Note: the PDK is modified. The flow below ran on ASAP7 with modified .lib files, in which the cells' delays, pin capacitances and power were randomly rescaled. The results are therefore not those of the original ASAP7. The other PDK files (.lef, .gds, wire RC) are unchanged.

[config.mk]
export PLATFORM = asap7
export DESIGN_NAME = mem_port_arbiter
export DESIGN_NICKNAME = d
export VERILOG_FILES = /design/src/rtl/klp32_mem_pkg.sv /design/src/rtl/arb_starve_ctr.sv /design/src/rtl/mem_port_arbiter.sv
export SDC_FILE = /design/constraint.sdc
export NUM_CORES = 1
export LEC_CHECK = 0
export BC_NLDM_LIB_FILES = /design/modified/asap7sc7p5t_AO_RVT_FF_nldm_211120.lib /design/modified/asap7sc7p5t_INVBUF_RVT_FF_nldm_220122.lib /design/modified/asap7sc7p5t_OA_RVT_FF_nldm_211120.lib /design/modified/asap7sc7p5t_SIMPLE_RVT_FF_nldm_211120.lib /design/modified/asap7sc7p5t_SEQ_RVT_FF_nldm_220123.lib
export BUFFER_PORTS_ARGS = -buffer_cell BUFx2_ASAP7_75t_R
export CORE_MARGIN = 1
export CORE_UTILIZATION = 46
export CORNER = BC
export CTS_BUF_LIST = BUFx4_ASAP7_75t_R BUFx8_ASAP7_75t_R BUFx16f_ASAP7_75t_R
export DETAILED_ROUTE_END_ITERATION = 12
export PLACE_DENSITY_LB_ADDON = 0.25
export SKIP_LAST_GASP = 1
export SYNTH_ARGS = -nofsm -noshare
export SYNTH_HDL_FRONTEND = slang
export SYNTH_SLANG_ARGS = --single-unit
export TNS_END_PERCENT = 30
[constraint.sdc]
# times in ps, capacitances in fF
create_clock -name clk -period 280 [get_ports clk]
set_input_delay 14 -clock clk [delete_from_list [all_inputs] [get_ports clk]]
set_output_delay 14 -clock clk [all_outputs]
set_load 10 [all_outputs]
[src/rtl/klp32_mem_pkg.sv]
// Shared types and default widths for the klp32 memory-port logic.
package klp32_mem_pkg;

  localparam int KLP32_AW = 32;
  localparam int KLP32_DW = 32;
  localparam logic [3:0] BE_FULL = 4'b1111;

  typedef enum logic [1:0] {
    ST_IDLE    = 2'd0,
    ST_BUSY_IF = 2'd1,
    ST_BUSY_LS = 2'd2
  } arb_state_e;

  // Counter width able to hold 0..n, never narrower than one bit.
  function automatic int cnt_width(input int n);
    return (n < 1) ? 1 : $clog2(n + 1);
  endfunction

endpackage

[src/rtl/arb_starve_ctr.sv]
// Winner select with fetch-starvation guard for mem_port_arbiter.
// Built only when ARB_STARVE_GUARD_EN is defined.
module arb_starve_ctr
  import klp32_mem_pkg::*;
#(
  parameter int MAX_STARVE = 4
) (
  input  logic clk,
  input  logic rst,
  input  logic decide_i,
  input  logic if_req_i,
  input  logic ls_req_i,
  output logic pick_ls_o
);

  localparam int CW = cnt_width(MAX_STARVE);
  localparam logic [CW-1:0] CREDIT_FULL = CW'(MAX_STARVE);

  // Down-counter of ls grants still allowed while fetch waits; zero is terminal.
  logic [CW-1:0] credit_q, credit_d;
  logic          starved;

  assign starved   = (credit_q == '0);
  assign pick_ls_o = ls_req_i && !(if_req_i && starved);

  always_comb begin
    credit_d = credit_q;
    if (decide_i) begin
      if (pick_ls_o && if_req_i) begin
        credit_d = credit_q - CW'(1);
      end else begin
        credit_d = CREDIT_FULL;
      end
    end
  end

  always_ff @(posedge clk) begin
    if (rst) begin
      credit_q <= CREDIT_FULL;
    end else begin
      credit_q <= credit_d;
    end
  end

endmodule

[src/rtl/mem_port_arbiter.sv]
// Two-master (fetch, load/store) arbiter onto a single-outstanding memory port.
// Define ARB_STARVE_GUARD_EN to bound how long fetch can be starved by ls.
//
// state      | meaning
// ST_IDLE    | no transaction; arbitrate on any req
// ST_BUSY_IF | fetch outstanding, waiting for mem_ack
// ST_BUSY_LS | load/store outstanding, waiting for mem_ack
module mem_port_arbiter
  import klp32_mem_pkg::*;
#(
  parameter int AW         = KLP32_AW,
  parameter int DW         = KLP32_DW,
  parameter int MAX_STARVE = 4
) (
  input  logic          clk,
  input  logic          rst,

  input  logic          if_req,
  input  logic [AW-1:0] if_addr,
  input  logic          if_flush,
  output logic          if_gnt,
  output logic          if_rvalid,
  output logic [DW-1:0] if_rdata,

  input  logic          ls_req,
  input  logic          ls_we,
  input  logic [AW-1:0] ls_addr,
  input  logic [DW-1:0] ls_wdata,
  input  logic [3:0]    ls_be,
  output logic          ls_gnt,
  output logic          ls_rvalid,
  output logic [DW-1:0] ls_rdata,

  output logic          mem_req,
  output logic          mem_we,
  output logic [AW-1:0] mem_addr,
  output logic [DW-1:0] mem_wdata,
  output logic [3:0]    mem_be,
  input  logic          mem_ack,
  input  logic [DW-1:0] mem_rdata
);

  if (MAX_STARVE < 0) begin : g_param_chk
    $error("mem_port_arbiter: MAX_STARVE must be non-negative");
  end

  arb_state_e    state_q, state_d;
  logic          drop_q, drop_d;
  logic          if_gnt_q, if_gnt_d;
  logic          ls_gnt_q, ls_gnt_d;
  logic          if_rvalid_q, if_rvalid_d;
  logic          ls_rvalid_q, ls_rvalid_d;
  logic [DW-1:0] if_rdata_q, if_rdata_d;
  logic [DW-1:0] ls_rdata_q, ls_rdata_d;
  logic          mem_req_q, mem_req_d;
  logic          mem_we_q, mem_we_d;
  logic [AW-1:0] mem_addr_q, mem_addr_d;
  logic [DW-1:0] mem_wdata_q, mem_wdata_d;
  logic [3:0]    mem_be_q, mem_be_d;

  logic any_req;
  logic pick_ls;

  assign any_req = if_req | ls_req;

`ifdef ARB_STARVE_GUARD_EN
  logic decide;
  assign decide = (state_q == ST_IDLE) && any_req;

  arb_starve_ctr #(
    .MAX_STARVE (MAX_STARVE)
  ) u_starve (
    .clk       (clk),
    .rst       (rst),
    .decide_i  (decide),
    .if_req_i  (if_req),
    .ls_req_i  (ls_req),
    .pick_ls_o (pick_ls)
  );
`else
  assign pick_ls = ls_req;
`endif

  always_comb begin
    state_d     = state_q;
    drop_d      = drop_q;
    if_gnt_d    = 1'b0;
    ls_gnt_d    = 1'b0;
    if_rvalid_d = 1'b0;
    ls_rvalid_d = 1'b0;
    if_rdata_d  = if_rdata_q;
    ls_rdata_d  = ls_rdata_q;
    mem_req_d   = mem_req_q;
    mem_we_d    = mem_we_q;
    mem_addr_d  = mem_addr_q;
    mem_wdata_d = mem_wdata_q;
    mem_be_d    = mem_be_q;

    unique case (state_q)
      ST_IDLE: begin
        if (any_req) begin
          mem_req_d = 1'b1;
          drop_d    = 1'b0;
          if (pick_ls) begin
            ls_gnt_d    = 1'b1;
            mem_we_d    = ls_we;
            mem_addr_d  = ls_addr;
            mem_wdata_d = ls_wdata;
            mem_be_d    = ls_be;
            state_d     = ST_BUSY_LS;
          end else begin
            if_gnt_d    = 1'b1;
            mem_we_d    = 1'b0;
            mem_addr_d  = if_addr;
            mem_wdata_d = '0;
            mem_be_d    = BE_FULL;
            state_d     = ST_BUSY_IF;
          end
        end
      end

      ST_BUSY_IF: begin
        if (if_flush) begin
          drop_d = 1'b1;
        end
        // A flush coinciding with the ack still discards the fetched word.
        if (mem_ack) begin
          mem_req_d = 1'b0;
          drop_d    = 1'b0;
          state_d   = ST_IDLE;
          if (!(drop_q || if_flush)) begin
            if_rvalid_d = 1'b1;
            if_rdata_d  = mem_rdata;
          end
        end
      end

      ST_BUSY_LS: begin
        if (mem_ack) begin
          mem_req_d   = 1'b0;
          ls_rvalid_d = 1'b1;
          ls_rdata_d  = mem_rdata;
          state_d     = ST_IDLE;
        end
      end

      default: begin
        state_d = ST_IDLE;
      end
    endcase
  end

  always_ff @(posedge clk) begin
    if (rst) begin
      state_q     <= ST_IDLE;
      drop_q      <= 1'b0;
      if_gnt_q    <= 1'b0;
      ls_gnt_q    <= 1'b0;
      if_rvalid_q <= 1'b0;
      ls_rvalid_q <= 1'b0;
      if_rdata_q  <= '0;
      ls_rdata_q  <= '0;
      mem_req_q   <= 1'b0;
      mem_we_q    <= 1'b0;
      mem_addr_q  <= '0;
      mem_wdata_q <= '0;
      mem_be_q    <= '0;
    end else begin
      state_q     <= state_d;
      drop_q      <= drop_d;
      if_gnt_q    <= if_gnt_d;
      ls_gnt_q    <= ls_gnt_d;
      if_rvalid_q <= if_rvalid_d;
      ls_rvalid_q <= ls_rvalid_d;
      if_rdata_q  <= if_rdata_d;
      ls_rdata_q  <= ls_rdata_d;
      mem_req_q   <= mem_req_d;
      mem_we_q    <= mem_we_d;
      mem_addr_q  <= mem_addr_d;
      mem_wdata_q <= mem_wdata_d;
      mem_be_q    <= mem_be_d;
    end
  end

  assign if_gnt    = if_gnt_q;
  assign ls_gnt    = ls_gnt_q;
  assign if_rvalid = if_rvalid_q;
  assign ls_rvalid = ls_rvalid_q;
  assign if_rdata  = if_rdata_q;
  assign ls_rdata  = ls_rdata_q;
  assign mem_req   = mem_req_q;
  assign mem_we    = mem_we_q;
  assign mem_addr  = mem_addr_q;
  assign mem_wdata = mem_wdata_q;
  assign mem_be    = mem_be_q;

endmodule

[asap7_excerpts/config.mk]
# From asap7/config.mk (excerpt)
# A value set with ?= is a default, which the design's own settings replace.
export DONT_USE_CELLS          = *x1p*_ASAP7* *xp*_ASAP7*
export DONT_USE_CELLS          += SDF* ICG*
export IO_PLACER_H             ?= M4
export IO_PLACER_V             ?= M5
export PLACE_DENSITY ?= 0.60
export MIN_ROUTING_LAYER       ?= M2
export MIN_CLK_ROUTING_LAYER   ?= M4
export MAX_ROUTING_LAYER       ?= M7
[asap7_excerpts/tech.lef]
# From asap7/lef/asap7_tech_1x_201209.lef (excerpt)
LAYER M2
  TYPE ROUTING ;
  DIRECTION HORIZONTAL ;
  WIDTH 0.018 ;
  PITCH 0.045 0.036 ;
END M2
LAYER M3
  TYPE ROUTING ;
  DIRECTION VERTICAL ;
  PITCH 0.036 ;
  WIDTH 0.018 ;
END M3
LAYER M4
  TYPE ROUTING ;
  DIRECTION HORIZONTAL ;
  PITCH 0.048 ;
  WIDTH 0.024 ;
END M4
LAYER M5
  TYPE ROUTING ;
  DIRECTION VERTICAL ;
  PITCH 0.048 ;
  WIDTH 0.024 ;
END M5
LAYER M6
  TYPE ROUTING ;
  DIRECTION HORIZONTAL ;
  PITCH 0.064 ;
  WIDTH 0.032 ;
END M6
LAYER M7
  TYPE ROUTING ;
  DIRECTION VERTICAL ;
  PITCH 0.064 ;
  WIDTH 0.032 ;
  TYPE ROUTING ;
  DIRECTION VERTICAL ;
END M7
# From asap7/lef/asap7sc7p5t_28_R_1x_220121a.lef (excerpt)
SITE asap7sc7p5t
  CLASS CORE ;
  SIZE 0.054 BY 0.270 ;
END asap7sc7p5t
[asap7_excerpts/setRC.tcl]
# From asap7/setRC.tcl (excerpt)
# kohm/um and fF/um, for estimates until the routed wires are extracted.
set_layer_rc -layer M2 -resistance 4.62311E-02 -capacitance 1.84542E-01
set_layer_rc -layer M3 -resistance 3.63251E-02 -capacitance 1.53955E-01
set_layer_rc -layer M4 -resistance 2.03083E-02 -capacitance 1.89434E-01
set_layer_rc -layer M5 -resistance 1.93005E-02 -capacitance 1.71593E-01
set_layer_rc -layer M6 -resistance 1.18619E-02 -capacitance 1.76146E-01
set_layer_rc -layer M7 -resistance 1.25311E-02 -capacitance 1.47030E-01
set_wire_rc -signal -resistance 3.23151E-02 -capacitance 1.73323E-01
set_wire_rc -clock -resistance 5.13971E-02 -capacitance 1.44549E-01
[asap7_excerpts/modified/cells.lib]
/* modified .lib (not the original values) */
/* Excerpt of the modified library that the flow read. Cells: for some kinds of gate, the type with
   the most total area after synthesis of the first run. Some cells of the worst setup path after
   layout of the first run are included. Delay tables are given for some arcs of that path, cut to
   the rows and columns near its slews and loads. Where several tables fit an arc's edges, the
   slowest sets its delay; tables that set no delay on this path are left out. Further tables are
   examples, with their first few index points only. Units and nominal conditions, the same in each
   file, are given once. Other cells, attributes and tables are omitted. */
/* /design/modified/asap7sc7p5t_AO_RVT_FF_nldm_211120.lib (modified) */
library (asap7sc7p5t_AO_RVT_FF_nldm_211120) {
  delay_model : table_lookup;
  capacitive_load_unit (1,ff);
  leakage_power_unit : "1pW";
  time_unit : "1ps";
  voltage_unit : "1V";
  input_threshold_pct_fall : 50;
  input_threshold_pct_rise : 50;
  nom_voltage : 0.77;
  output_threshold_pct_fall : 50;
  output_threshold_pct_rise : 50;
  slew_lower_threshold_pct_fall : 10;
  slew_lower_threshold_pct_rise : 10;
  slew_upper_threshold_pct_fall : 90;
  slew_upper_threshold_pct_rise : 90;
  lu_table_template (delay_template_7x7_x1) {
    variable_1 : input_net_transition;
    variable_2 : total_output_net_capacitance;
  }
  power_lut_template (power_template_7x7_x1) {
    variable_1 : input_transition_time;
    variable_2 : total_output_net_capacitance;
  }
  cell (AOI221x1_ASAP7_75t_R) {
    area : 0.20412;
    leakage_power () {
      value : 34.2731;
    }
    pin (Y) {
      direction : output;
      function : "(!A1 * !B1 * !C) + (!A1 * !B2 * !C) + (!A2 * !B1 * !C) + (!A2 * !B2 * !C)";
      max_capacitance : 46.08;
      timing () {
        related_pin : "A2";
        timing_sense : negative_unate;
        timing_type : combinational;
        when : "(A1 * B1 * !B2 * !C)";
        cell_rise (delay_template_7x7_x1) {
          index_1 ("20, 40, 80, 160");
          index_2 ("0.72, 1.44");
          values ( \
            "15.464, 18.8456", \
            "18.1019, 21.8476", \
            "21.511, 25.9773", \
            "25.5679, 31.2276" \
          );
        }
      }
      internal_power () {
        related_pin : "C";
        when : "(!A1 * !A2 * !B1 * !B2)";
        rise_power (power_template_7x7_x1) {
          index_1 ("5, 10, 20");
          index_2 ("0.72, 1.44, 2.88");
          values ( \
            "0.244767, 0.247749, 0.25033", \
            "0.238786, 0.241871, 0.243311", \
            "0.238048, 0.240323, 0.242964" \
          );
        }
      }
    }
    pin (A1) {
      direction : input;
      capacitance : 1.09274;
    }
    pin (A2) {
      direction : input;
      capacitance : 1.04127;
    }
    pin (B1) {
      direction : input;
      capacitance : 1.09542;
    }
    pin (B2) {
      direction : input;
      capacitance : 1.04966;
    }
    pin (C) {
      direction : input;
      capacitance : 1.06774;
    }
  }
}
/* /design/modified/asap7sc7p5t_INVBUF_RVT_FF_nldm_220122.lib (modified) */
library (asap7sc7p5t_INVBUF_RVT_FF_nldm_211120) {
  lu_table_template (delay_template_7x7_x1) {
    variable_1 : input_net_transition;
    variable_2 : total_output_net_capacitance;
  }
  power_lut_template (power_template_7x7_x1) {
    variable_1 : input_transition_time;
    variable_2 : total_output_net_capacitance;
  }
  cell (BUFx2_ASAP7_75t_R) {
    area : 0.0729;
    leakage_power () {
      value : 93.9369;
    }
    pin (Y) {
      direction : output;
      function : "A";
      max_capacitance : 92.16;
    }
    pin (A) {
      direction : input;
      capacitance : 0.669369;
    }
  }
  cell (BUFx6f_ASAP7_75t_R) {
    area : 0.1458;
    pin (Y) {
      direction : output;
      function : "A";
      max_capacitance : 184.32;
      timing () {
        related_pin : "A";
        timing_sense : positive_unate;
        timing_type : combinational;
        cell_rise (delay_template_7x7_x1) {
          index_1 ("20, 40");
          index_2 ("11.52, 23.04");
          values ( \
            "24.9059, 31.688", \
            "29.3989, 36.1786" \
          );
        }
      }
    }
    pin (A) {
      direction : input;
      capacitance : 1.54647;
    }
  }
  cell (INVx1_ASAP7_75t_R) {
    area : 0.04374;
    leakage_power () {
      value : 18.5912;
    }
    pin (Y) {
      direction : output;
      function : "!A";
      max_capacitance : 46.08;
      internal_power () {
        related_pin : "A";
        rise_power (power_template_7x7_x1) {
          index_1 ("5, 10");
          index_2 ("0.72, 1.44, 2.88");
          values ( \
            "0.235732, 0.242782, 0.248567", \
            "0.22697, 0.231213, 0.235507" \
          );
        }
      }
    }
    pin (A) {
      direction : input;
      capacitance : 0.950365;
    }
  }
  cell (INVx3_ASAP7_75t_R) {
    area : 0.0729;
    pin (Y) {
      direction : output;
      function : "!A";
      max_capacitance : 92.16;
      timing () {
        related_pin : "A";
        timing_sense : negative_unate;
        timing_type : combinational;
        cell_fall (delay_template_7x7_x1) {
          index_1 ("20, 40");
          index_2 ("1.44, 2.88, 5.76");
          values ( \
            "10.3604, 14.0853, 19.7837", \
            "12.8548, 17.744, 25.4154" \
          );
        }
      }
    }
    pin (A) {
      direction : input;
      capacitance : 2.72364;
    }
  }
}
/* /design/modified/asap7sc7p5t_OA_RVT_FF_nldm_211120.lib (modified) */
library (asap7sc7p5t_OA_RVT_FF_nldm_211120) {
  lu_table_template (delay_template_7x7_x1) {
    variable_1 : input_net_transition;
    variable_2 : total_output_net_capacitance;
  }
  cell (OA211x2_ASAP7_75t_R) {
    area : 0.11664;
    leakage_power () {
      value : 82.4025;
    }
    pin (Y) {
      direction : output;
      function : "(A1 * B * C) + (A2 * B * C)";
      max_capacitance : 92.16;
      timing () {
        related_pin : "A1";
        timing_sense : positive_unate;
        timing_type : combinational;
        cell_rise (delay_template_7x7_x1) {
          index_1 ("5, 10, 20");
          index_2 ("1.44, 2.88");
          values ( \
            "31.3616, 36.0345", \
            "33.6615, 38.1793", \
            "38.0896, 42.7171" \
          );
        }
      }
    }
    pin (A1) {
      direction : input;
      capacitance : 0.579048;
    }
    pin (A2) {
      direction : input;
      capacitance : 0.610348;
    }
    pin (B) {
      direction : input;
      capacitance : 0.467608;
    }
    pin (C) {
      direction : input;
      capacitance : 0.478569;
    }
  }
}
/* /design/modified/asap7sc7p5t_SIMPLE_RVT_FF_nldm_211120.lib (modified) */
library (asap7sc7p5t_SIMPLE_RVT_FF_nldm_250407) {
  lu_table_template (delay_template_7x7) {
    variable_1 : input_net_transition;
    variable_2 : total_output_net_capacitance;
  }
  cell (AND2x2_ASAP7_75t_R) {
    area : 0.08748;
    cell_leakage_power : 73.1116;
    leakage_power () {
      value : 73.1116;
    }
    pin (Y) {
      direction : output;
      function : "(A * B)";
      max_capacitance : 92.16;
      timing () {
        related_pin : "A";
        timing_sense : positive_unate;
        timing_type : combinational;
        cell_rise (delay_template_7x7) {
          index_1 ("5, 10");
          index_2 ("1.44, 2.88");
          values ( \
            "15.9792, 18.7153", \
            "17.0457, 19.7792" \
          );
        }
      }
    }
    pin (A) {
      direction : input;
      capacitance : 0.605114;
    }
    pin (B) {
      direction : input;
      capacitance : 0.617402;
    }
  }
  cell (NAND3x1_ASAP7_75t_R) {
    area : 0.16038;
    cell_leakage_power : 65.4978;
    leakage_power () {
      value : 65.4978;
    }
    pin (Y) {
      direction : output;
      function : "(!A) + (!B) + (!C)";
      max_capacitance : 46.08;
      timing () {
        related_pin : "A";
        timing_sense : negative_unate;
        timing_type : combinational;
        cell_rise (delay_template_7x7) {
          index_1 ("5, 10");
          index_2 ("0.72, 1.44");
          values ( \
            "13.4037, 17.4591", \
            "16.4105, 20.3685" \
          );
        }
      }
    }
    pin (A) {
      direction : input;
      capacitance : 1.59116;
    }
    pin (B) {
      direction : input;
      capacitance : 1.5478;
    }
    pin (C) {
      direction : input;
      capacitance : 1.49342;
    }
  }
  cell (NOR2x1_ASAP7_75t_R) {
    area : 0.08748;
    cell_leakage_power : 40.3682;
    leakage_power () {
      value : 40.3682;
    }
    pin (Y) {
      direction : output;
      function : "(!A * !B)";
      max_capacitance : 46.08;
      timing () {
        related_pin : "A";
        timing_sense : negative_unate;
        timing_type : combinational;
        cell_rise (delay_template_7x7) {
          index_1 ("5, 10, 20");
          index_2 ("0.72, 1.44");
          values ( \
            "8.03138, 10.2675", \
            "9.47399, 11.7814", \
            "11.3325, 14.0836" \
          );
        }
      }
    }
    pin (A) {
      direction : input;
      capacitance : 1.23107;
    }
    pin (B) {
      direction : input;
      capacitance : 1.24773;
    }
  }
  cell (OR2x2_ASAP7_75t_R) {
    area : 0.08748;
    cell_leakage_power : 63.0114;
    leakage_power () {
      value : 63.0114;
    }
    pin (Y) {
      direction : output;
      function : "(A) + (B)";
      max_capacitance : 92.16;
    }
    pin (A) {
      direction : input;
      capacitance : 0.711908;
    }
    pin (B) {
      direction : input;
      capacitance : 0.709332;
    }
  }
  cell (OR5x2_ASAP7_75t_R) {
    area : 0.13122;
    pin (Y) {
      direction : output;
      function : "(A) + (B) + (C) + (D) + (E)";
      max_capacitance : 92.16;
      timing () {
        related_pin : "C";
        timing_sense : positive_unate;
        timing_type : combinational;
        cell_fall (delay_template_7x7) {
          index_1 ("5, 10, 20");
          index_2 ("2.88, 5.76, 11.52");
          values ( \
            "68.1277, 77.747, 93.2279", \
            "69.7615, 79.3773, 94.9024", \
            "72.7571, 82.3751, 97.8659" \
          );
        }
      }
    }
    pin (A) {
      direction : input;
      capacitance : 0.703406;
    }
    pin (B) {
      direction : input;
      capacitance : 0.647953;
    }
    pin (C) {
      direction : input;
      capacitance : 0.645487;
    }
    pin (D) {
      direction : input;
      capacitance : 0.645333;
    }
    pin (E) {
      direction : input;
      capacitance : 0.69738;
    }
  }
  cell (XNOR2x2_ASAP7_75t_R) {
    area : 0.16038;
    cell_leakage_power : 109.599;
    leakage_power () {
      value : 109.599;
    }
    pin (Y) {
      direction : output;
      function : "(A * B) + (!A * !B)";
      max_capacitance : 92.16;
      timing () {
        related_pin : "A";
        timing_sense : non_unate;
        timing_type : combinational;
        cell_rise (delay_template_7x7) {
          index_1 ("5, 10");
          index_2 ("1.44, 2.88, 5.76");
          values ( \
            "26.3338, 29.2134, 34.3833", \
            "27.8012, 30.6876, 35.8524" \
          );
        }
      }
    }
    pin (A) {
      direction : input;
      capacitance : 1.29869;
    }
    pin (B) {
      direction : input;
      capacitance : 1.21721;
    }
  }
}
/* /design/modified/asap7sc7p5t_SEQ_RVT_FF_nldm_220123.lib (modified) */
library (asap7sc7p5t_SEQ_RVT_FF_nldm_220123) {
  lu_table_template (delay_template_7x7) {
    variable_1 : input_net_transition;
    variable_2 : total_output_net_capacitance;
  }
  power_lut_template (passive_power_template_7x1) {
    variable_1 : input_transition_time;
  }
  cell (DFFHQNx1_ASAP7_75t_R) {
    area : 0.2916;
    leakage_power () {
      value : 108.503;
    }
    pin (QN) {
      direction : output;
      function : "IQN";
      max_capacitance : 46.08;
      timing () {
        related_pin : "CLK";
        timing_sense : non_unate;
        timing_type : rising_edge;
        cell_rise (delay_template_7x7) {
          index_1 ("10, 20");
          index_2 ("1.44, 2.88");
          values ( \
            "67.1976, 76.6856", \
            "71.7315, 81.207" \
          );
        }
      }
    }
    pin (CLK) {
      direction : input;
      capacitance : 0.485469;
      internal_power () {
        when : "(!D * !QN)";
        fall_power (passive_power_template_7x1) {
          index_1 ("5, 10, 20");
          values ( \
            "0.817531, 0.810932, 0.805058" \
          );
        }
      }
    }
    pin (D) {
      direction : input;
      capacitance : 0.577855;
    }
    ff (IQN,IQNN) {
      clocked_on : "CLK";
      next_state : "!D";
    }
  }
}
(results with the modified .lib)
# [Use of the excerpt's cells after synthesis of the first run]
[synth_cells_by_type] cell="DFFHQNx1" count=141 area_um2=41.116
[synth_cells_by_type] cell="INVx1" count=176 area_um2=7.698
[synth_cells_by_type] cell="AOI221x1" count=32 area_um2=6.532
[synth_cells_by_type] cell="AND2x2" count=64 area_um2=5.599
[synth_cells_by_type] cell="OA211x2" count=35 area_um2=4.082
[synth_cells_by_type] cell="BUFx2" count=50 area_um2=3.645
[synth_cells_by_type] cell="OR2x2" count=33 area_um2=2.887
[synth_cells_by_type] cell="BUFx6f" count=3 area_um2=0.437
[synth_cells_by_type] cell="NOR2x1" count=5 area_um2=0.437
[synth_cells_by_type] cell="NAND3x1" count=2 area_um2=0.321
[synth_cells_by_type] cell="XNOR2x2" count=1 area_um2=0.160
[synth_cells_by_type] cell="INVx3" count=1 area_um2=0.073
[synth_cells_by_type] cell="types not in the excerpt (12)" count=158 area_um2=18.604
[synth_cells_by_type] cell="total" count=701 area_um2=91.592

# [Worst setup path after layout of the first run, arc by arc]
# Extracted parasitics: loads include the wires, and delays are computed at the effective capacitance, not at the whole load.
[layout_launch] kind="reg-to-reg" launch_clk_at_ps=103.5
[layout_arcs] cell="DFFHQNx1" arc="CLK -> QN" edges="rise -> rise" input_wire_delay_ps=0.0 in_slew_ps=13.8 fanout=2 load_fF=2.18 cell_delay_ps=73.7 t_out_ps=177.3
[layout_arcs] cell="BUFx6f" arc="A -> Y" edges="rise -> rise" input_wire_delay_ps=0.2 in_slew_ps=38.2 fanout=10 load_fF=14.02 cell_delay_ps=29.9 t_out_ps=207.4
[layout_arcs] cell="INVx3" arc="A -> Y" edges="rise -> fall" input_wire_delay_ps=1.6 in_slew_ps=23.9 fanout=2 load_fF=1.60 cell_delay_ps=11.3 t_out_ps=220.2
[layout_arcs] cell="OR5x2" arc="C -> Y" edges="fall -> fall" input_wire_delay_ps=0.1 in_slew_ps=13.5 fanout=3 load_fF=3.58 cell_delay_ps=73.0 t_out_ps=293.3
[layout_arcs] cell="BUFx6f" arc="A -> Y" edges="fall -> fall" input_wire_delay_ps=0.5 in_slew_ps=34.1 fanout=18 load_fF=21.85 cell_delay_ps=31.5 t_out_ps=325.3
[layout_arcs] cell="AOI221x1" arc="A2 -> Y" edges="fall -> rise" input_wire_delay_ps=8.8 in_slew_ps=41.6 fanout=1 load_fF=0.71 cell_delay_ps=18.2 t_out_ps=352.3
[layout_capture] arrival_ps=352.3 t_required_ps=359.1 slack_ps=6.8

(results with the modified .lib)
==> metrics.yaml, run 1 <==
yosys.area.top_type_share_pct: 44.9
internal_power_w: 0.00192
final_antenna_violating_net_count: 0
postSynthAreaPerCell_sq_um: 0.131
sequentialPowerShare_pct: 34.8
worst_pin_slew_ps: 212
num-fill-cells: 742
setup_viol: 0
routed_wire_length_per_instance_um: 2.11
drive_gt1_share_pct: 66.3
power_switching_w: 0.000832
clk_pin_slew_worst_paths_ps: 14
run_status: "finished with violations"
r2r_start: "state_q[1]"
slew_margin_rel_pct: 33.9
synth_flop_cell: "DFFHQNx1_ASAP7_75t_R"
postSynthRegisterBits: 141
floorplan.initialDensity_pct: 47.4
timing.critical_path.from: "state_q[1]"
tritoncts_clock_tree: "done"
via_per_inst: 6.41
boundaryPins: 277
synth_top_cells_by_count: "INVx1_ASAP7_75t_R, DFFHQNx1_ASAP7_75t_R, AND2x2_ASAP7_75t_R"
first_iter_violations: 226
final_period_minus_worst_setup_slack_ps: 273
pwr_density_cell_nw_per_um2: 17900
leading_post_synthesis_cells_by_cell_area: "DFFHQNx1_ASAP7_75t_R, INVx1_ASAP7_75t_R, AOI221x1_ASAP7_75t_R"
hold_start: "ls_addr[15]"
hold_ws_ps: -21.0
power_switching_share_pct: 30.2
drt_drc_violations_left: 0
die_area_sq_um: 260
hold_viol_final: 53
yosys_warnings: 1
finalWeightedCongestion: 0.541
timing.max_cap.violations: 0
tns_ps: 0
p_leak_nw: 81.6
worst-path-max-fanout: 18
dieWidth_um: 16.1
required_time_of_the_worst_setup_path_ps: 359
min_period_over_period_pct: 97.6
violations: "hold timing"
endpoint_arrival_time_on_the_critical_path_ps: 352
max-clock-path-buffers: 2
yosysSeqAreaShare_pct: 44.9
globalRouteTotalUtil_pct: 11.4
m3_wire_length_um: 1680
cts.sink_count: 141
slew_viol_final: 0
wire_length_after_detailed_routing_um: 3270
wl_m4_um: 423
ys_types: 24
dpl-instance-area_sq_um: 113
wirelength_m2_um: 974
synth_most_common_cell: "INVx1_ASAP7_75t_R"
synth_area_leader_cell: "DFFHQNx1_ASAP7_75t_R"
postCtsSetupRepairBufs: 0
post_synth_inst_count: 701
syn-num-nets: 840
worstSetupStartpointType: "flop"
timing_worst_setup_path_type: "flop to flop"
grt_pass1_wl_um: 3840
peakVddDrop_mv: 7.96
comb_power_share_pct: 26.0
max_freq_ghz: 3.66
drt_first_pass_iters: 4
placed_cells: 1042
vias: 9923
power.share.clock_pct: 39.2
diodes: 0
rsz0062_at_grt: "true"
core_outline_area_sq_um: 193
rows: 51
nNetsFinal: 1573
dpl.hpwl_um: 1540
layout_stage_area_growth_over_the_synthesis_result_pct: 68.6
cts_buf_count: 17
finalNonFillerCells: 1549
grt.overflow.total: 0
hold_path_class: "input pin to flop"
grt_start_max_net_pins: 74
async_set_or_reset_flop_fraction_in_the_synthesized_netlist_pct: 0
clock_latency_ps: 104
h-tree-depth: 4
stdcell_area_sq_um: 154
final.setup_skew_ps: 4.64
synth_area_sq_um: 91.6
timing.critical_path.to_type: "flop"
portBuffers: 276
via_count_of_the_first_global_routing_pass: 7837
dieHeight_um: 16.1
clockRootBuffer: "BUFx4_ASAP7_75t_R"
-- cell usage in the layout (no fill, tap or decap), types with 2 or more instances in the layout --
cell	synthesis	layout
AND2x2_ASAP7_75t_R	64	64
AND3x1_ASAP7_75t_R	2	2
AND4x1_ASAP7_75t_R	33	33
AO21x1_ASAP7_75t_R	32	32
AO32x1_ASAP7_75t_R	33	33
AOI211x1_ASAP7_75t_R	32	32
AOI221x1_ASAP7_75t_R	32	32
BUFx16f_ASAP7_75t_R	0	19
BUFx2_ASAP7_75t_R	50	750
BUFx3_ASAP7_75t_R	8	16
BUFx6f_ASAP7_75t_R	3	10
DFFHQNx1_ASAP7_75t_R	141	140
INVx1_ASAP7_75t_R	176	176
INVx2_ASAP7_75t_R	0	2
INVx3_ASAP7_75t_R	1	5
INVx4_ASAP7_75t_R	0	5
NOR2x1_ASAP7_75t_R	5	5
OA211x2_ASAP7_75t_R	35	35
OA21x2_ASAP7_75t_R	13	13
OR2x2_ASAP7_75t_R	33	33
-- final cells by class --
| class | count | area [sq um] | share of cell area (%) |
|---|---|---|---|
| Tap cell | 102 | 2.97 | 1.93 |
| Timing Repair Buffer | 776 | 57.5 | 37.3 |
| Multi-Input combinational cell | 321 | 37.8 | 24.5 |
| Inverter | 177 | 7.80 | 5.05 |
| Sequential cell | 141 | 41.1 | 26.6 |
| Clock buffer | 21 | 6.37 | 4.13 |
| Clock inverter | 11 | 0.816 | 0.529 |
-- final timing paths --
kind	slack [ps]	end	cells after the start
worst max register to register	7	if_rdata[19]	5
worst max-delay path	7	if_rdata[19]	5
worst min register to register	68	ls_rdata[23]	1
worst min-delay path	-21	mem_addr[15]	5
-- per-stage QoR --
step | total power (W) | setup slack (ps) | util (%)
4_1_cts | 0.00265 | 10.8 | 70.1
3_5_place_dp | 0.00153 | 13.4 | 58.3
3_3_place_gp | 0.00153 | 15.8 | 58.3
2_1_floorplan | 0.00142 | -12.0 | -
6_report | 0.00276 | 6.79 | 79.9
5_1_grt | 0.00280 | 1.60 | 79.9
-- logic make-up after synthesis --
logic type,after synthesis,synth area share [%]
XOR/XNOR,1,0.175
AND/OR/NAND/NOR,142,14.3
AO/OA/AOI/OAI,178,26.7
flip-flops,141,44.9
buffers and inverters,239,14.0
-- timing repair --
action / in CTS / in global routing
hold endpoints to repair: 141 / 130
endpoints found under the setup margin: 0 / 2
gates resized for setup: 0 / 0
hold buffers: 216 / 259
-- power by group through the flow --
| stage | Combinational (W) | Clock, W | Sequential, W |
|---|---|---|---|
| 3_3_place_gp | 0.000547 | 0 | 0.000985 |
| 6_report | 0.000716 | 0.00108 | 0.000960 |
| 2_1_floorplan | 0.000432 | 0 | 0.000984 |
| 5_1_grt | 0.000732 | 0.00111 | 0.000961 |
| 4_1_cts | 0.000612 | 0.00108 | 0.000957 |
| 3_5_place_dp | 0.000548 | 0 | 0.000985 |
-- worst max-delay path, cell delays in order, from the launching register on --
cell and delay [ps]:
DFFHQNx1_ASAP7_75t_R 74, BUFx6f_ASAP7_75t_R 30, INVx3_ASAP7_75t_R 11, OR5x2_ASAP7_75t_R 73, BUFx6f_ASAP7_75t_R 31, AOI221x1_ASAP7_75t_R 18
-- sequential cells by signal (all words and copies together), names as in the netlist, 2 cells and up --
name and cells:
if_rdata 32, ls_rdata 32, mem_addr 32, mem_wdata 32, mem_be 4, state_q 2
-- routing by layer --
| metal | part of all wire (%) | track usage [%] |
|---|---|---|
| M7 | 0 | 0 |
| M6 | 0 | 0 |
| M5 | 5.7 | 3.77 |
| M4 | 13 | 5.11 |
| M3 | 51 | 22.7 |
| M2 | 30 | 24.2 |
No activity file was read; power rests on OpenSTA's default activity.
==> inputs of run 2 (changes only) <==
--- a/config.mk
+++ b/config.mk
@@ -7,8 +7,9 @@
 export LEC_CHECK = 0
 export BC_NLDM_LIB_FILES = /design/modified/asap7sc7p5t_AO_RVT_FF_nldm_211120.lib /design/modified/asap7sc7p5t_INVBUF_RVT_FF_nldm_220122.lib /design/modified/asap7sc7p5t_OA_RVT_FF_nldm_211120.lib /design/modified/asap7sc7p5t_SIMPLE_RVT_FF_nldm_211120.lib /design/modified/asap7sc7p5t_SEQ_RVT_FF_nldm_220123.lib
 export BUFFER_PORTS_ARGS = -buffer_cell BUFx2_ASAP7_75t_R
-export CORE_MARGIN = 1
-export CORE_UTILIZATION = 46
+export CELL_PAD_IN_SITES_DETAIL_PLACEMENT = 0
+export CELL_PAD_IN_SITES_GLOBAL_PLACEMENT = 1
+export CORE_UTILIZATION = 34
 export CORNER = BC
 export CTS_BUF_LIST = BUFx4_ASAP7_75t_R BUFx8_ASAP7_75t_R BUFx16f_ASAP7_75t_R
 export DETAILED_ROUTE_END_ITERATION = 12
(results with the modified .lib)
==> run 2 against run 1 <==
The flow still finishes with violations (hold timing). Critical path depth unchanged. Sequential share of layout area decreased by 0.17 points. Power decreased by 2.3%. Non-clock buffer count rose by 10. Die area up 31%. Wire length down 12%. First-iteration DRC count decreased by 16%. Sequential cell count stayed put. Sequential power hardly changed. Critical path type unchanged. Critical endpoint is now if_rdata[31].
==> metrics.yaml, run 2 (synthesis results as in run 1) <==
grt.overflow.total: 0  # unchanged
worstRegToRegCells: 5  # unchanged
placed_cells: 1061  # +1.8%
worstSetupStartpointType: "flop"
wire_length_after_detailed_routing_um: 2890  # -12%
timing_worst_setup_path_type: "flop to flop"
violations: "hold timing"
drt_drc_violations_left: 0  # unchanged
hold_viol_final: 55  # +3.8%
die_area_sq_um: 339  # +31%
setup_viol: 0  # unchanged
cts.sink_count: 141  # unchanged
p_leak_nw: 82.0  # +0.45%
max_freq_ghz: 3.61  # -1.5%
finalNonFillerCells: 1576  # +1.7%
dpl.hpwl_um: 1660  # +7.8%
nNetsFinal: 1583  # +0.64%
clockRootBuffer: "BUFx4_ASAP7_75t_R"
hold_path_class: "input pin to flop"
rsz0062_at_grt: "true"
tns_ps: 0  # unchanged
tritoncts_clock_tree: "done"
clock_latency_ps: 106  # +2 ps
final.setup_skew_ps: 6.06  # +1.42 ps
timing.critical_path.to_type: "flop"
required_time_of_the_worst_setup_path_ps: 362  # +3 ps
boundaryPins: 277  # unchanged
rows: 60  # +18%
worst-path-max-fanout: 33  # +15
finalWeightedCongestion: 0.527  # -2.6%
grt_pass1_wl_um: 3870  # +0.68%
h-tree-depth: 4  # unchanged
floorplan.initialDensity_pct: 34.6  # -13 points
first_iter_violations: 190  # -16%
cts_buf_count: 17  # unchanged
max-clock-path-buffers: 2  # unchanged
pwr_density_cell_nw_per_um2: 17300  # -2.9%
vias: 9328  # -6.0%
final_period_minus_worst_setup_slack_ps: 277  # +4.03 ps
drt_first_pass_iters: 6  # +2
routed_wire_length_per_instance_um: 1.83  # -13%
core_outline_area_sq_um: 265  # +37%
worst_pin_slew_ps: 200  # -11.1 ps
peakVddDrop_mv: 9.69  # +22%
rrSetupSlack_ps: 3  # -4 ps
via_per_inst: 5.92  # -7.6%
diodes: 0  # unchanged
whs_path_depth: 5  # unchanged
most_frequent_standard_cell_in_the_layout_excluding_fill_and_tap_cells: "BUFx2_ASAP7_75t_R"
grt_start_max_net_pins: 67  # -9.5%
run_status: "finished with violations"
endpoint_arrival_time_on_the_critical_path_ps: 359  # +7 ps
timing.max_cap.violations: 0  # unchanged
slew_viol_final: 0  # unchanged
dieHeight_um: 18.4  # +14%
hold_ws_ps: -22.7  # -1.62 ps
setup_slack_ps: 2.76  # -4.03 ps
layout_common_cells: "BUFx2_ASAP7_75t_R, INVx1_ASAP7_75t_R, DFFHQNx1_ASAP7_75t_R, AND2x2_ASAP7_75t_R, OA211x2_ASAP7_75t_R"
post-place-ws_ps: 11.3  # -2.16 ps
final_antenna_violating_net_count: 0  # unchanged
layout_stage_area_growth_over_the_synthesis_result_pct: 69.7
dieWidth_um: 18.4  # +14%
min_period_over_period_pct: 99.0  # +1.4 points
via_count_of_the_first_global_routing_pass: 7691  # -1.9%
globalRouteTotalUtil_pct: 8.76  # -2.6 points
drive_gt1_share_pct: 66.7  # +0.35 points
portBuffers: 276  # unchanged
clk_pin_slew_worst_paths_ps: 15  # about the same
slew_margin_rel_pct: 37.4  # +3.5 points
==> run 2: routing by layer <==
layer | track usage, % | vias to the layer above | wire, um
M6 | 0 | 0 | 0
M4 | 3.14 | 156 | 264
M3 | 16.1 | 563 | 1380
M1 | - | 3810 | -
M5 | 3.60 | 0 | 141
M7 | 0 | - | 0
M2 | 20.4 | 4799 | 1100
==> run 2: cell type report <==
cell class                 count  area [sq um]
multi-input combinational    321          37.8
tap                          120          3.50
inverter                     177          7.81
timing repair buffer         786          58.5
clock inverter                12         0.948
fill                        1348           110
sequential                   141          41.1
clock buffer                  19          5.73
==> run 2: timing repair <==
action / 4_1_cts / 5_1_grt
pin swaps: 1 / 1
cloned: 0 / 0
hold endpoints to repair: 141 / 133
setup buffers: 0 / 0
setup endpoints to repair: 3 / 64
hold buffers: 221 / 263
==> run 2: per-stage QoR <==
step / util, % / total power [W] / area (sq um)
2_1_floorplan: - / 0.00142 / 91.6
3_3_place_gp: 42.7 / 0.00154 / 113
3_5_place_dp: 42.7 / 0.00154 / 113
4_1_cts: 51.3 / 0.00261 / 136
5_1_grt: 58.6 / 0.00275 / 155
6_report: 58.6 / 0.00269 / 155
==> run 2: final timing paths <==
path                startpoint            to
setup / recovery    state_q[1]  if_rdata[31]
hold / removal     ls_addr[15]  mem_addr[15]
hold reg to reg   ls_rdata[24]  ls_rdata[24]
setup reg to reg    state_q[1]  if_rdata[31]
==> run 2: where the power goes <==
| group | internal [W] | leakage (nW) | switching [W] |
|---|---|---|---|
| logic | 0.000319 | 58.8 | 0.000391 |
| registers | 0.000931 | 16.6 | 0.0000263 |
| clock network | 0.000628 | 6.62 | 0.000399 |
==> run 2: critical path: stages (launching register included) <==
cell                  delay, ps
DFFHQNx1_ASAP7_75t_R         74
BUFx6f_ASAP7_75t_R           30
INVx3_ASAP7_75t_R            11
OR5x2_ASAP7_75t_R            66
BUFx10_ASAP7_75t_R           37
AOI221x1_ASAP7_75t_R         20
==> inputs of run 3 (changes only) <==
--- a/config.mk
+++ b/config.mk
@@ -9,9 +9,9 @@
 export BUFFER_PORTS_ARGS = -buffer_cell BUFx2_ASAP7_75t_R
 export CELL_PAD_IN_SITES_DETAIL_PLACEMENT = 0
 export CELL_PAD_IN_SITES_GLOBAL_PLACEMENT = 1
-export CORE_UTILIZATION = 34
+export CORE_UTILIZATION = 35
 export CORNER = BC
-export CTS_BUF_LIST = BUFx4_ASAP7_75t_R BUFx8_ASAP7_75t_R BUFx16f_ASAP7_75t_R
+export CTS_BUF_LIST = BUFx8_ASAP7_75t_R
 export DETAILED_ROUTE_END_ITERATION = 12
 export PLACE_DENSITY_LB_ADDON = 0.25
 export SKIP_LAST_GASP = 1
(results with the modified .lib)
==> run 3 against run 2 <==
Final cell count shrank 19%. Hold slack better by 25 ps. Utilization shrank 7.5 points. Fmax grew 1.8%. Clock power shrank 34%. Via count down 16%. Sequential share of layout area increased by 4.8 points. The flow now finishes without violations. Final area fell by 15%. First-iteration DRC count up 2.1%.
==> metrics.yaml, run 3 (synthesis results as in run 1) <==
diodes: 0  # unchanged
setup_viol: 0  # unchanged
clock_latency_ps: 63  # -44 ps
rows: 59  # -1.7%
wire_length_after_detailed_routing_um: 2430  # -16%
worst_pin_slew_ps: 245  # +44.5 ps
dieHeight_um: 18.2  # -1.3%
via_per_inst: 6.13  # +3.6%
final_period_minus_worst_setup_slack_ps: 272  # -5.00 ps
via_count_of_the_first_global_routing_pass: 7560  # -1.7%
grt_start_max_net_pins: 74  # +10%
dieWidth_um: 18.2  # -1.3%
utilization_pct: 51.1  # -7.5 points
cts.sink_count: 141  # unchanged
worst-path-max-fanout: 12  # -64%
hold_viol_final: 0  # -100%
cpPeakStageDelay_ps: 70  # -4 ps
core_outline_area_sq_um: 257  # -3.0%
run_status: "finished clean"
globalRouteTotalUtil_pct: 8.73  # -0.035 points
layout_common_cells: "BUFx2_ASAP7_75t_R, INVx1_ASAP7_75t_R, DFFHQNx1_ASAP7_75t_R, AND2x2_ASAP7_75t_R, OA211x2_ASAP7_75t_R"
boundaryPins: 277  # unchanged
floorplan.initialDensity_pct: 35.6  # +1.1 points
post-place-ws_ps: 8.86  # -2.41 ps
final.setup_skew_ps: 3.38  # -2.67 ps
tns_ps: 0  # unchanged
peakVddDrop_mv: 5.56  # -43%
finalWeightedCongestion: 0.532  # +0.89%
critPathTopFamily: "buffers and inverters"
setup_slack_ps: 7.76  # +5.00 ps
worstRegToRegCells: 5  # unchanged
cts_buf_count: 17  # unchanged
grt.overflow.total: 0  # unchanged
hold_path_class: "input pin to flop"
whs_path_depth: 5  # unchanged
drive_gt1_share_pct: 58.3  # -8.4 points
num-fill-cells: 1395  # +3.5%
tritoncts_clock_tree: "done"
timing.critical_path.from: "state_q[1]"
r2r_start: "state_q[1]"
cp_num_buf_inv: 3  # unchanged
cp_cell_sequence: "BUFx3 > INVx3 > OR5x2 > BUFx3 > AOI221x1"
critical_path.slowest_cell: "OR5x2_ASAP7_75t_R"
grt_pass1_wl_um: 3710  # -4.0%
first_iter_violations: 194  # +2.1%
p_leak_nw: 64.7  # -21%
rsz0062_at_grt: "false"
m3_wire_length_um: 1080  # -22%
max-clock-path-buffers: 2  # unchanged
nNetsFinal: 1290  # -19%
die_area_sq_um: 330  # -2.6%
portBuffers: 276  # unchanged
vias: 7858  # -16%
h-tree-depth: 4  # unchanged
hold_ws_ps: 2.51  # +25.2 ps
cp_common_cell: "BUFx3_ASAP7_75t_R"
timing.max_cap.violations: 0  # unchanged
critical_path_depth: 5  # unchanged
final_antenna_violating_net_count: 0  # unchanged
timing.critical_path.to_type: "flop"
slew_viol_final: 0  # unchanged
seq_area_sq_um: 41.1  # unchanged
wirelength_m2_um: 963  # -12%
area_of_the_multi_input_gates_sq_um: 37.8  # unchanged
routed_wire_length_per_instance_um: 1.90  # +3.5%
clockRootBuffer: "BUFx8_ASAP7_75t_R"
dpl.hpwl_um: 1600  # -3.4%
layout_stage_area_growth_over_the_synthesis_result_pct: 43.6
min_period_over_period_pct: 97.2  # -1.8 points
dpl-instance-area_sq_um: 113  # -0.31%
hold_start: "mem_rdata[2]"
pwr_density_cell_nw_per_um2: 17000  # -1.7%
endpoint_arrival_time_on_the_critical_path_ps: 313  # -46 ps
timing_worst_setup_path_type: "flop to flop"
slew_margin_rel_pct: 23.4  # -14 points
clk_pin_slew_worst_paths_ps: 17  # +2 ps
most_frequent_standard_cell_in_the_layout_excluding_fill_and_tap_cells: "BUFx2_ASAP7_75t_R"
drt_drc_violations_left: 0  # unchanged
wl_m4_um: 255  # -3.4%
stdcell_area_sq_um: 132  # -15%
max_freq_ghz: 3.67  # +1.8%
worstSetupStartpointType: "flop"
required_time_of_the_worst_setup_path_ps: 321  # -41 ps
drt_first_pass_iters: 6  # unchanged
topRoutingLayerUsed: "M5"
## run 3: changes by cell type in the layout (fill, tap and decap cells not counted), moves of 4 or more
cell	delta
BUFx3_ASAP7_75t_R	-4
BUFx2_ASAP7_75t_R	-288
BUFx8_ASAP7_75t_R	+17
BUFx16f_ASAP7_75t_R	-17
## run 3: final timing paths
check	endpoint	slack (ps)
worst max-delay path	if_rdata[10]	8
worst min-delay path	if_rdata[2]	3
worst max register to register	if_rdata[10]	8
worst min register to register	ls_rdata[27]	67
## run 3: tightest hold or removal path, delay by kind of cell
family          cells  cell delay (ps)
buf+inv             3               42
simple gates        1               18
compound gates      1               12
## run 3: metrics by stage
step | cells | power [W]
6_report | 1282 | 0.00224
5_1_grt | 1282 | 0.00229
4_1_cts | 1282 | 0.00225
3_5_place_dp | 1055 | 0.00153
3_3_place_gp | 1055 | 0.00154
2_1_floorplan | 701 | 0.00142
## run 3: power breakdown
part | internal [W] | total [W] | leakage, nW | switching, W
Sequential | 0.000929 | 0.000955 | 16.6 | 0.0000257
Combinational | 0.000251 | 0.000611 | 44.6 | 0.000360
Clock | 0.000330 | 0.000675 | 3.60 | 0.000346
## run 3: cell type report
cell class | count | share of cell area [%]
inverter | 177 | 5.94
clock buffer | 19 | 2.53
sequential | 141 | 31.3
clock inverter | 13 | 0.854
tap | 118 | 2.62
multi-input combinational | 321 | 28.8
timing repair buffer | 493 | 28.0
## run 3: what timing repair did
| action | CTS | global route |
|---|---|---|
| setup buffers | 0 | 0 |
| endpoints found under the setup margin | 0 | 28 |
| hold endpoints to repair | 136 | 0 |
| gates resized for setup | 0 | 1 |
| hold buffers | 195 | 0 |
## run 3: layer usage
layer  up-vias  track usage [%]
M7           -                0
M6           0                0
M5           0             2.87
M4         145             3.79
M1        3225                -
M2        4042             19.7
M3         446             16.6
